--- config.mk ---
export PLATFORM = asap7
export DESIGN_NAME = alu_exec_unit
export DESIGN_NICKNAME = d
export VERILOG_FILES = /design/src/rtl/alu_exec_unit.sv
export SDC_FILE = /design/constraint.sdc
export NUM_CORES = 1
export LEC_CHECK = 0
export ABC_AREA = 1
export BUFFER_PORTS_ARGS = -buffer_cell BUFx2_ASAP7_75t_R
export CORE_MARGIN = 1
export CORE_UTILIZATION = 40
export CORNER = TC
export CTS_BUF_LIST = BUFx8_ASAP7_75t_R
export DETAILED_ROUTE_END_ITERATION = 7
export PLACE_DENSITY = 0.7
export SLEW_MARGIN = 10
export SYNTH_ARGS = -nofsm -noshare
export SYNTH_HDL_FRONTEND = slang
export SYNTH_SLANG_ARGS = --single-unit
--- constraint.sdc ---
# times in ps, capacitances in fF
create_clock -name clk -period 510 [get_ports clk]
set_input_delay 102 -clock clk [delete_from_list [all_inputs] [get_ports clk]]
set_output_delay 102 -clock clk [all_outputs]
set_load 3 [all_outputs]
--- src/rtl/alu_exec_unit.sv ---
// rtl/alu_exec_unit.sv - execute-stage ALU with valid/ready handshake; ALU_FAST_SHIFT_EN selects barrel shifts
module alu_exec_unit #(
  parameter int XLEN = 32
) (
  input  logic            clk,
  input  logic            rst_n,
  input  logic            in_valid,
  output logic            in_ready,
  input  logic [3:0]      alu_ctrl,
  input  logic [XLEN-1:0] op_a,
  input  logic [XLEN-1:0] op_b,
  output logic            out_valid,
  input  logic            out_ready,
  output logic [XLEN-1:0] result,
  output logic            zero,
  output logic            busy
);

  localparam int SHW = $clog2(XLEN);

  localparam logic [3:0] OP_ADD  = 4'd0;
  localparam logic [3:0] OP_SUB  = 4'd1;
  localparam logic [3:0] OP_SLL  = 4'd2;
  localparam logic [3:0] OP_SLT  = 4'd3;
  localparam logic [3:0] OP_SLTU = 4'd4;
  localparam logic [3:0] OP_XOR  = 4'd5;
  localparam logic [3:0] OP_SRL  = 4'd6;
  localparam logic [3:0] OP_SRA  = 4'd7;
  localparam logic [3:0] OP_OR   = 4'd8;
  localparam logic [3:0] OP_AND  = 4'd9;

  typedef enum logic [1:0] {
    S_IDLE  = 2'd0,
    S_SHIFT = 2'd1,
    S_DONE  = 2'd2
  } state_t;

  state_t          state;
  state_t          state_nxt;
  logic [SHW-1:0]  shamt;
  logic [XLEN-1:0] comb_res;
  logic [XLEN-1:0] res_d;
  logic            load_res;

  assign shamt = op_b[SHW-1:0];

`ifndef ALU_FAST_SHIFT_EN
  localparam logic [1:0] K_SLL = 2'd0;
  localparam logic [1:0] K_SRL = 2'd1;
  localparam logic [1:0] K_SRA = 2'd2;

  logic [XLEN-1:0] work;
  logic [XLEN-1:0] work_step;
  logic [SHW-1:0]  cnt;
  logic [1:0]      sh_kind;
  logic            is_shift;
  logic            load_sh;

  assign is_shift = (alu_ctrl == OP_SLL) || (alu_ctrl == OP_SRL) || (alu_ctrl == OP_SRA);

  // One-bit step of the iterative shifter; SRA replicates the current MSB
  always_comb begin
    work_step = {1'b0, work[XLEN-1:1]};
    case (sh_kind)
      K_SLL:   work_step = {work[XLEN-2:0], 1'b0};
      K_SRA:   work_step = {work[XLEN-1], work[XLEN-1:1]};
      default: work_step = {1'b0, work[XLEN-1:1]};
    endcase
  end
`endif

  // Single-cycle datapath for everything except the iterative shifts
  always_comb begin
    comb_res = '0;
    case (alu_ctrl)
      OP_ADD:  comb_res = op_a + op_b;
      OP_SUB:  comb_res = op_a - op_b;
      OP_SLT:  comb_res = {{(XLEN-1){1'b0}}, ($signed(op_a) < $signed(op_b))};
      OP_SLTU: comb_res = {{(XLEN-1){1'b0}}, (op_a < op_b)};
      OP_XOR:  comb_res = op_a ^ op_b;
      OP_OR:   comb_res = op_a | op_b;
      OP_AND:  comb_res = op_a & op_b;
`ifdef ALU_FAST_SHIFT_EN
      OP_SLL:  comb_res = op_a << shamt;
      OP_SRL:  comb_res = op_a >> shamt;
      OP_SRA:  comb_res = $signed(op_a) >>> shamt;
`endif
      default: comb_res = '0;
    endcase
  end

  // Next-state, handshake outputs and datapath load strobes
  always_comb begin
    state_nxt = state;
    in_ready  = 1'b0;
    out_valid = 1'b0;
    busy      = 1'b0;
    load_res  = 1'b0;
    res_d     = comb_res;
`ifndef ALU_FAST_SHIFT_EN
    load_sh   = 1'b0;
`endif
    case (state)
      S_IDLE: in_ready = 1'b1;
      S_DONE: begin
        out_valid = 1'b1;
        in_ready  = out_ready;
        if (out_ready) state_nxt = S_IDLE;
      end
`ifndef ALU_FAST_SHIFT_EN
      S_SHIFT: begin
        busy = 1'b1;
        if (cnt == SHW'(1)) begin
          state_nxt = S_DONE;
          load_res  = 1'b1;
          res_d     = work_step;
        end
      end
`endif
      default: state_nxt = S_IDLE;
    endcase
    // A new op overrides the DONE->IDLE exit so back-to-back issue works
    if (in_valid && in_ready) begin
`ifndef ALU_FAST_SHIFT_EN
      load_sh = is_shift;
      if (is_shift && (shamt != '0)) begin
        state_nxt = S_SHIFT;
      end else begin
        state_nxt = S_DONE;
        load_res  = 1'b1;
        res_d     = is_shift ? op_a : comb_res;
      end
`else
      state_nxt = S_DONE;
      load_res  = 1'b1;
      res_d     = comb_res;
`endif
    end
  end

  // State register
  always_ff @(posedge clk or negedge rst_n) begin
    if (!rst_n) state <= S_IDLE;
    else        state <= state_nxt;
  end

  // Result and zero flag, stable while waiting for out_ready
  always_ff @(posedge clk or negedge rst_n) begin
    if (!rst_n) begin
      result <= '0;
      zero   <= 1'b1;
    end else if (load_res) begin
      result <= res_d;
      zero   <= (res_d == '0);
    end
  end

`ifndef ALU_FAST_SHIFT_EN
  // Working register and down-counter of the iterative shifter
  always_ff @(posedge clk or negedge rst_n) begin
    if (!rst_n) begin
      work    <= '0;
      cnt     <= '0;
      sh_kind <= K_SLL;
    end else if (load_sh) begin
      work    <= op_a;
      cnt     <= shamt;
      sh_kind <= (alu_ctrl == OP_SLL) ? K_SLL : ((alu_ctrl == OP_SRL) ? K_SRL : K_SRA);
    end else if (state == S_SHIFT) begin
      work <= work_step;
      cnt  <= cnt - SHW'(1);
    end
  end
`endif

endmodule

==> impl_metrics.tcl, run 1 <==
set metrics [dict create \
    cts_tree "built" \
    post-place-cells 2191 \
    syn-cell-area_um2 183 \
    most-common-layout-cells "INVx1_ASAP7_75t_R (276), BUFx3_ASAP7_75t_R (222), NOR2x1_ASAP7_75t_R (212)" \
    clk_pin_slew_ps 16 \
    cts_hold_buf 0 \
    fp.dieH_um 23.4 \
    place.gp.congestion 0.635 \
    endpoint_kind "register" \
    grt_use_total 0.115 \
    syn2layout_area_growth_pct 17.0 \
    worst_ep_required_time_ps 557 \
    drtAntennaViolNets 0 \
    starting_density_of_the_core 0.407 \
    top_area_cell_type_share_of_the_netlist_area 0.153 \
    final.min_clock_period_ps 492 \
    clk_latency_worst_skew_pair_ps 54 \
    rr_worst_depth 14 \
    detailed_place_hpwl_mm 4.54 \
    synth_seq_area_share 0.153 \
    final_hold_vio_count 0 \
    commonest_non_fill_non_tap_cell_in_the_layout "INVx1_ASAP7_75t_R" \
    largest_net_degree_at_the_start_of_global_routing 36 \
    highest_cell_delay_on_the_worst_timing_path_ps 41 \
    slew-limit-headroom 0.527 \
    max_freq_ghz 2.03 \
    placement.io_buffers 107 \
    cp_num_cells 23 \
    cts_buffer_depth 2 \
    min_path_type "register to register" \
    layout_worst_path_cycle_share 0.965 \
    design.die.area_um2 547 \
    dominant_delay_contributor_by_cell_family_on_the_critical_path "simple AND/OR/NAND/NOR gates" \
    slew_viol_final 0 \
    grt_setup_unrepaired "no" \
    wl_per_cell_um 2.41 \
    run_status "finished, final reports clean" \
    yosys_register_bits 74 \
    critPathMostFrequentCell "NAND2x1_ASAP7_75t_R" \
    nNetsFinal 2121 \
    vdd.ir_drop.worst_v 0.00376 \
    worstMarginPinSlew_ps 151 \
    cts_made_buffers 9 \
    fraction_of_layout_cells_with_a_size_suffix_above_1 0.276 \
    die-width_um 23.4 \
    finClkSkew_ps 3.50 \
    detailedRoute.firstPassIterationCount 4 \
    sequence_of_cells_on_the_critical_path "BUFx2, BUFx6f, NAND2x1, AOI21x1, AOI21x1, OAI21x1, NAND2x1, NAND2x1, NAND2x1, AND2x2, OA21x2, FAx1, OR4x1, OA21x2, NAND2x1, AOI21x1, OAI21x1, NOR2x1, AND2x2, NAND2x1, NOR3x1, NAND3x1, OAI21x1" \
    first_pass_grt_wire_length_mm 8.01 \
    design.core.area_um2 449 \
    yosysUniqueCellTypes 45 \
    instances_no_fill 2207 \
    number_of_vias_after_detailed_routing 16200 \
    ioPinCount 108 \
    grt_pass1_vias 14600 \
    final_wirelength_mm 5.33 \
    fillerInstances 2387 \
    worst_r2r_endpoint "zero$_DFFE_PN1P_" \
    cp.buffers_inverters 2 \
    clockRootBuffer "BUFx8_ASAP7_75t_R" \
    grt_remaining_overflow 0 \
    htree_levels 3 \
    leakage_nw 166 \
    route.detailed.drc 0 \
    viasPerCell 7.35 \
    syn_area_per_cell_um2 0.107 \
    total_power_divided_by_cell_area_mw_per_mm2 5860 \
    min_path_cells 1 \
    setup.worst_path.start_class "input pin" \
    synth_top_area_cell "DFFASRHQNx1_ASAP7_75t_R" \
    cts_repair_resize_count 0 \
    synth.yosys.warnings 1 \
    synth_cells 1706 \
    maxCapViolCount 0 \
    report.final.setup_viol 0 \
    critical_path.slowest_cell "OR4x1_ASAP7_75t_R" \
    placementRows 78 \
    cts_setup_buffers 0 \
    totalPowerFinal_mw 1.26 \
    worstReg2RegStart "state[1]$_DFFE_PN0P_" \
    cp.arrival_ps 539 \
    hp-start "result[3]$_DFFE_PN0P_" \
    timing_worst_setup_path_type "input pin to register" \
    timing.reg2reg.setup_slack_ps 107 \
    drt_first_iter_violations 303 \
    worst_hold_path.endpoint "result[3]$_DFFE_PN0P_" \
    insertedDiodeCount 0 \
    yosys-top-cells-area "DFFASRHQNx1_ASAP7_75t_R (15%), AOI21x1_ASAP7_75t_R (12%), NOR2x1_ASAP7_75t_R (10%), NAND2x1_ASAP7_75t_R (10%), OAI21x1_ASAP7_75t_R (8.2%)" \
    clock_sinks 74 \
    worst-path-max-fanout 3 \
]
==> synth_stat cells <==
library cell               n
INVx1_ASAP7_75t_R        276
NOR2x1_ASAP7_75t_R       216
NAND2x1_ASAP7_75t_R      212
AOI21x1_ASAP7_75t_R      183
AO21x1_ASAP7_75t_R       133
OAI21x1_ASAP7_75t_R      129
DFFASRHQNx1_ASAP7_75t_R   74
AND3x1_ASAP7_75t_R        72
XOR2x2_ASAP7_75t_R        51
BUFx2_ASAP7_75t_R         46
AND2x2_ASAP7_75t_R        39
AO221x1_ASAP7_75t_R       36
XNOR2x2_ASAP7_75t_R       28
OA21x2_ASAP7_75t_R        24
AO32x1_ASAP7_75t_R        21
BUFx6f_ASAP7_75t_R        19
NOR2x2_ASAP7_75t_R        16
BUFx3_ASAP7_75t_R         15
OR3x1_ASAP7_75t_R         15
NAND2x2_ASAP7_75t_R       13
OAI22x1_ASAP7_75t_R       13
INVx2_ASAP7_75t_R         10
NAND3x1_ASAP7_75t_R        9
AOI221x1_ASAP7_75t_R       5
BUFx4f_ASAP7_75t_R         5
NOR3x1_ASAP7_75t_R         5
OA22x2_ASAP7_75t_R         5
AOI22x1_ASAP7_75t_R        4
MAJx2_ASAP7_75t_R          4
OR2x2_ASAP7_75t_R          4
AO22x1_ASAP7_75t_R         3
BUFx8_ASAP7_75t_R          3
FAx1_ASAP7_75t_R           3
OA211x2_ASAP7_75t_R        3
AND2x4_ASAP7_75t_R         2
AND4x1_ASAP7_75t_R         1
AND5x1_ASAP7_75t_R         1
AOI211x1_ASAP7_75t_R       1
BUFx4_ASAP7_75t_R          1
INVx5_ASAP7_75t_R          1
OA221x2_ASAP7_75t_R        1
OR4x1_ASAP7_75t_R          1
OR5x1_ASAP7_75t_R          1
TIEHIx1_ASAP7_75t_R        1
XOR2x1_ASAP7_75t_R         1
==> where the power goes <==
group,leakage (nW),switching [mW],internal (mW)
logic,151,0.473,0.347
clock network,2.95,0.0687,0.0717
registers,12.0,0.0464,0.250
total,166,0.588,0.669
==> area by class of cell <==
class / count / area, µm² / area share
Multi-Input combinational cell: 1255 / 134 / 0.625
Inverter: 287 / 12.8 / 0.0595
Timing Repair Buffer: 345 / 29.6 / 0.138
Sequential cell: 74 / 28.1 / 0.131
Tap cell: 156 / 4.55 / 0.0212
Clock inverter: 6 / 0.496 / 0.00231
Tie cell: 74 / 3.24 / 0.0151
Clock buffer: 10 / 1.75 / 0.00817
==> worst reg2reg max path: cells and delay by family (launching register included) <==
kind | cells | stage delay, ps
DFF | 1 | 64
and+or+nand+nor | 11 | 273
AOI/OAI and AO/OA | 2 | 30
buffers and inverters | 1 | 31
==> stage by stage <==
step           setup TNS [ps]  hold WS, ps  area [µm²]  utilization  setup WS (ps)
5_1_grt                     0         57.8         214        0.477           1.42
4_1_cts                     0         57.2         214        0.477           18.7
6_report                    0         56.6         214        0.477           17.7
3_3_place_gp            -28.8         57.8         212        0.472          -28.8
2_1_floorplan           -25.6         54.8         187            -          -25.6
3_5_place_dp            -35.8         57.6         212        0.472          -35.8
==> registers in the layout, summed over array words and instances, names as in the netlist <==
name,count
sh_kind,2
result,32
work,32
state,2
zero,1
cnt,5
==> logic make-up (layout without fill, tap and decap cells) <==
family | count (synthesis) | after routing | synth area share
AND/OR/NAND/NOR | 607 | 607 | 0.306
XOR/XNOR | 80 | 80 | 0.0702
buffers and inverters | 376 | 648 | 0.117
AO/OA/AOI/OAI | 561 | 561 | 0.347
adder cells (fa/ha/maj) | 7 | 7 | 0.00621
flip-flops | 74 | 74 | 0.153
other | 1 | 74 | 0.000239
==> how the worst max path moves through the flow <==
stage	end	slack, ps	start
3_3_place_gp	zero$_DFFE_PN1P_	-29	op_a[6]
5_1_grt	zero$_DFFE_PN1P_	1	op_a[6]
2_1_floorplan	zero$_DFFE_PN1P_	-26	op_a[7]
6_report	zero$_DFFE_PN1P_	18	op_a[6]
3_5_place_dp	zero$_DFFE_PN1P_	-36	op_a[6]
4_1_cts	zero$_DFFE_PN1P_	19	op_a[6]
==> metal layers <==
| metal | GRT usage | vias to the layer above | wire (µm) |
|---|---|---|---|
| M7 | 0 | - | 0 |
| M6 | 0 | 0 | 7 |
| M5 | 0.0199 | 4 | 127 |
| M4 | 0.0347 | 109 | 844 |
| M3 | 0.228 | 1227 | 2520 |
| M2 | 0.277 | 8711 | 1830 |
| M1 | - | 6176 | - |
No activity file was read; power rests on OpenSTA's default activity.
==> inputs of run 2 (changes only) <==
CAP_MARGIN = 10   (was unset)
PLACE_DENSITY = 0.68   (was 0.7)
clock period = 630 ps   (was 510 ps; I/O delays follow)
==> run 2 against run 1 <==
Compared with the run above:
- cell count fell by 9.1%
- sequential share of layout area rose by 1.2 points
- combinational power fell by 25%
- core utilization fell by 4.1 points
- clock power fell by 21%
- worst setup slack improved by 57 ps
- sequential power fell by 19%
- largest power group unchanged
- highest routed layer is now M5
==> impl_metrics.tcl, run 2 (synthesized netlist as in run 1, its figures left out) <==
set metrics [dict create \
    grt_use_total 0.115 \
    grt_setup_unrepaired "no" \
    number_of_vias_after_detailed_routing 15600 \
    place.gp.congestion 0.688 \
    route.detailed.drc 0 \
    fraction_of_layout_cells_with_a_size_suffix_above_1 0.195 \
    cp.arrival_ps 603 \
    worst-path-max-fanout 7 \
    starting_density_of_the_core 0.407 \
    clockRootBuffer "BUFx8_ASAP7_75t_R" \
    setup.worst_path.start "op_a[10]" \
    cts_made_buffers 9 \
    nNetsFinal 1921 \
    grt_pass1_vias 13500 \
    grt_remaining_overflow 0 \
    final_hold_vio_count 0 \
    run_status "finished, final reports clean" \
    placementRows 78 \
    worstMarginPinSlew_ps 254 \
    timing.reg2reg.setup_slack_ps 117 \
    leakage_nw 141 \
    report.final.setup_viol 0 \
    min_path_type "register to register" \
    design.die.area_um2 547 \
    worstReg2RegStart "state[0]$_DFFE_PN0P_" \
    clock_sinks 74 \
    max_freq_ghz 1.80 \
    ioPinCount 108 \
    layout_worst_path_cycle_share 0.882 \
    timing_worst_setup_path_type "input pin to register" \
    setup.worst_path.start_class "input pin" \
    fp.dieH_um 23.4 \
    totalPowerFinal_mw 0.967 \
    final_critical_path_setup_slack_ps 74.2 \
    cts_tree "built" \
    cts_hold_buf 0 \
    fin_area_um2 196 \
    clk_pin_slew_ps 16 \
    most-common-layout-cells "INVx1_ASAP7_75t_R (277), NOR2x1_ASAP7_75t_R (216), NAND2x1_ASAP7_75t_R (212)" \
    total_power_divided_by_cell_area_mw_per_mm2 4950 \
    timing.setup.tns_ps 0 \
    viasPerCell 7.76 \
    top_regs "result x32, work x32, cnt x5" \
    pre_cts_setup_slack_ps 21.8 \
    drt_first_iter_violations 402 \
    slew-limit-headroom 0.207 \
    cts_repair_resize_count 0 \
    syn2layout_area_growth_pct 6.87 \
    placement.io_buffers 107 \
    maxCapViolCount 0 \
    vdd.ir_drop.worst_v 0.00234 \
    detailed_place.area_um2 194 \
    first_pass_grt_wire_length_mm 7.88 \
    final_wirelength_mm 5.35 \
    hold_ws_ps 59.5 \
    cts_setup_buffers 0 \
    detailedRoute.firstPassIterationCount 4 \
    largest_net_degree_at_the_start_of_global_routing 53 \
    design.core.area_um2 449 \
    endpoint_kind "register" \
    drtAntennaViolNets 0 \
    finClkSkew_ps 3.71 \
    commonest_non_fill_non_tap_cell_in_the_layout "INVx1_ASAP7_75t_R" \
    clk_latency_worst_skew_pair_ps 55 \
    final.min_clock_period_ps 556 \
    detailed_place_hpwl_mm 4.45 \
    insertedDiodeCount 0 \
    htree_levels 3 \
    slew_viol_final 0 \
    wl_per_cell_um 2.66 \
    hp-start "result[3]$_DFFE_PN0P_" \
    worst_ep_required_time_ps 677 \
    die-width_um 23.4 \
    cts_buffer_depth 2 \
]
==> run 2: layout make-up <==
| cell class | instances | area (µm²) |
|---|---|---|
| Tie cell | 74 | 3.24 |
| Sequential cell | 74 | 28.1 |
| Fill cell | 2389 | 254 |
| Clock inverter | 7 | 0.554 |
| Clock buffer | 9 | 1.57 |
| Timing Repair Buffer | 145 | 11.4 |
| Tap cell | 156 | 4.55 |
| Multi-Input combinational cell | 1255 | 134 |
| Inverter | 287 | 12.8 |
==> run 2: power breakdown <==
group,switching (mW),internal (mW)
clock,0.0565,0.0533
sequential,0.0394,0.203
combinational,0.373,0.243
==> run 2: layer usage <==
metal	vias to the layer above	wire [µm]	share of wire	global-route usage
M7	-	0	0	0
M6	0	0	0	0
M5	0	139	0.026	0.0211
M4	114	817	0.15	0.0327
M3	1309	2500	0.47	0.224
M2	8372	1890	0.35	0.282
M1	5774	-	-	-
==> run 2: worst max-delay path, cell delays in order <==
cell,delay (ps)
BUFx2_ASAP7_75t_R,26
XOR2x2_ASAP7_75t_R,53
NOR2x1_ASAP7_75t_R,26
NAND2x1_ASAP7_75t_R,18
INVx1_ASAP7_75t_R,15
AND2x2_ASAP7_75t_R,23
NAND2x1_ASAP7_75t_R,14
NAND2x1_ASAP7_75t_R,15
NAND2x1_ASAP7_75t_R,16
AND2x2_ASAP7_75t_R,24
OA21x2_ASAP7_75t_R,24
FAx1_ASAP7_75t_R,17
OR4x1_ASAP7_75t_R,40
OA21x2_ASAP7_75t_R,19
NAND2x1_ASAP7_75t_R,14
AOI21x1_ASAP7_75t_R,12
OAI21x1_ASAP7_75t_R,18
NOR2x1_ASAP7_75t_R,11
AND2x2_ASAP7_75t_R,22
NAND2x1_ASAP7_75t_R,14
NOR3x1_ASAP7_75t_R,18
NAND3x1_ASAP7_75t_R,19
OAI21x1_ASAP7_75t_R,11
==> run 2: through the flow <==
stage	util	cells
after floorplan	-	1779
after global placement	0.431	1991
after detailed placement	0.431	1991
after CTS	0.436	2007
after global routing	0.436	2007
final	0.436	2007
==> run 2: worst paths after layout <==
check	endpoint	cells after the start
max	zero$_DFFE_PN1P_	23
min	result[3]$_DFFE_PN0P_	1
max reg2reg	zero$_DFFE_PN1P_	13
min reg2reg	result[3]$_DFFE_PN0P_	1
max in group asynchronous	work[22]$_DFFE_PN0P_	2
min in group asynchronous	result[4]$_DFFE_PN0P_	1
==> inputs of run 3 (changes only) <==
CORE_UTILIZATION = 57   (was 40)
PLACE_DENSITY = 0.87   (was 0.68)
==> run 3 against run 2 <==
Compared with the run above:
- register-to-register slack improved by 34 ps
- worst hold slack got worse by 1.9 ps
- final area fell by 0.28%
- core utilization rose by 18 points
- critical path type unchanged
- highest routed layer is now M6
- routed wire length fell by 7.1%
- critical endpoint unchanged
- non-clock buffer count rose by 1
==> impl_metrics.tcl, run 3 (synthesized netlist as in run 1, its figures left out) <==
set metrics [dict create \
    run_status "finished, final reports clean" \
    final_wirelength_mm 4.96 \
    layout_worst_path_cycle_share 0.880 \
    detailed_place.area_um2 193 \
    die-width_um 19.9 \
    switching_share 0.482 \
    largest_net_degree_at_the_start_of_global_routing 51 \
    final_hold_vio_count 0 \
    slew_viol_final 0 \
    routed-wl-m3_mm 2.35 \
    rr_worst_depth 13 \
    critical_path.slowest_cell "XOR2x2_ASAP7_75t_R" \
    final_critical_path_setup_slack_ps 75.3 \
    worst_r2r_endpoint "zero$_DFFE_PN1P_" \
    grt_use_total 0.152 \
    leakage_nw 141 \
    cts_tree "built" \
    design.core.area_um2 319 \
    critPathMostFrequentCell "NAND2x1_ASAP7_75t_R" \
    wl_m2_mm 1.47 \
    top_signal_layer_used "M6" \
    place.gp.congestion 0.687 \
    htree_levels 3 \
    power.net_switching_mw 0.468 \
    fraction_of_layout_cells_with_a_size_suffix_above_1 0.196 \
    max_freq_ghz 1.80 \
    endpoint_kind "register" \
    placementRows 66 \
    worst-path-max-fanout 7 \
    grt_pass1_vias 13900 \
    hold_ws_ps 57.6 \
    clock_sinks 74 \
    cp.arrival_ps 601 \
    timing_worst_setup_path_type "input pin to register" \
    setup.worst_path.start_class "input pin" \
    setup.worst_path.start "op_a[10]" \
    power.combinational.fraction 0.633 \
    syn2layout_area_growth_pct 6.57 \
    clk_latency_worst_skew_pair_ps 55 \
    fp.dieH_um 19.9 \
    detailed_place_hpwl_mm 4.10 \
    finClkSkew_ps 3.84 \
    vdd.ir_drop.worst_v 0.00201 \
    commonest_non_fill_non_tap_cell_in_the_layout "INVx1_ASAP7_75t_R" \
    fin_area_um2 195 \
    placement.io_buffers 107 \
    sequence_of_cells_on_the_critical_path "BUFx2, XOR2x2, NOR2x1, NAND2x1, INVx1, AND2x2, NAND2x1, NAND2x1, NAND2x1, AND2x2, OA21x2, FAx1, OR4x1, OA21x2, NAND2x1, AOI21x1, OAI21x1, NOR2x1, AND2x2, NAND2x1, NOR3x1, NAND3x1, OAI21x1" \
    worstMarginPinSlew_ps 223 \
    cts_repair_resize_count 0 \
    most-common-layout-cells "INVx1_ASAP7_75t_R (276), NOR2x1_ASAP7_75t_R (216), NAND2x1_ASAP7_75t_R (212)" \
    top_regs "result x32, work x32, cnt x5" \
    final.min_clock_period_ps 555 \
    totalPowerFinal_mw 0.972 \
    insertedDiodeCount 0 \
    route.detailed.drc 0 \
    grt_setup_unrepaired "no" \
    drt_first_iter_violations 494 \
    number_of_vias_after_detailed_routing 15800 \
    min_path_type "register to register" \
    maxCapViolCount 0 \
    design.die.area_um2 397 \
    seq_power_share 0.249 \
    pre_cts_setup_slack_ps 27.4 \
    ioPinCount 108 \
    timing.reg2reg.setup_slack_ps 151 \
    report.final.setup_viol 0 \
    clock_power_share 0.118 \
    worst_ep_required_time_ps 677 \
    clockRootBuffer "BUFx8_ASAP7_75t_R" \
    cts_made_buffers 9 \
    viasPerCell 7.96 \
    cts_hold_buf 0 \
    clk_pin_slew_ps 16 \
    first_pass_grt_wire_length_mm 7.42 \
    wl_per_cell_um 2.50 \
    detailedRoute.firstPassIterationCount 4 \
    starting_density_of_the_core 0.575 \
    total_power_divided_by_cell_area_mw_per_mm2 4980 \
    timing.critical_path.to "zero$_DFFE_PN1P_" \
    m4_wirelength_um 936 \
    cts_buffer_depth 2 \
    highest_cell_delay_on_the_worst_timing_path_ps 53 \
    p_int_mw 0.504 \
    slew-limit-headroom 0.302 \
    drtAntennaViolNets 0 \
    worstReg2RegStart "cnt[0]$_DFFE_PN0P_" \
    nNetsFinal 1922 \
    cts_setup_buffers 0 \
    grt_remaining_overflow 0 \
    timing.setup.tns_ps 0 \
]
run 3: worst min path at each step:
| stage | cells past startpoint | end | from |
|---|---|---|---|
| after global routing | 1 | result[3]$_DFFE_PN0P_ | result[3]$_DFFE_PN0P_ |
| after detailed placement | 1 | result[3]$_DFFE_PN0P_ | result[3]$_DFFE_PN0P_ |
| after CTS | 1 | result[3]$_DFFE_PN0P_ | result[3]$_DFFE_PN0P_ |
| after floorplan | 1 | result[3]$_DFFE_PN0P_ | result[3]$_DFFE_PN0P_ |
| after global placement | 1 | result[3]$_DFFE_PN0P_ | result[3]$_DFFE_PN0P_ |
| final | 1 | result[3]$_DFFE_PN0P_ | result[3]$_DFFE_PN0P_ |
run 3: power groups by stage:
stage | combinational, mW | sequential (mW) | clock [mW]
after floorplan | 0.518 | 0.237 | 0
after global placement | 0.597 | 0.244 | 0
after detailed placement | 0.606 | 0.243 | 0
after CTS | 0.607 | 0.241 | 0.114
after global routing | 0.637 | 0.245 | 0.118
final | 0.615 | 0.242 | 0.114
run 3: area by class of cell:
class	instances	area, µm²
tie cells	74	3.24
well taps	132	3.85
inverters	287	12.8
fillers	1711	123
flip-flops and latches	74	28.1
clock buffers	10	1.75
multi-input cells	1255	134
clock inverters	6	0.496
repair buffers	146	11.4
run 3: stage by stage:
step	instances	util
global placement	1968	0.605
detailed placement	1968	0.605
CTS	1984	0.612
finish	1984	0.612
global route	1984	0.612
floorplan	1779	-
run 3: metal layers:
layer,track usage,vias up
M5,0.0361,17
M6,0,0
M4,0.0507,174
M1,-,5776
M3,0.305,1577
M2,0.346,8247
M7,0,-
run 3: critical path: cells and delay by family:
kind	cells	cell delay [ps]
XOR/XNOR	1	53
adder cells (fa/ha/maj)	1	16
AO/OA/AOI/OAI	5	85
buffers and inverters	2	41
AND/OR/NAND/NOR	14	276
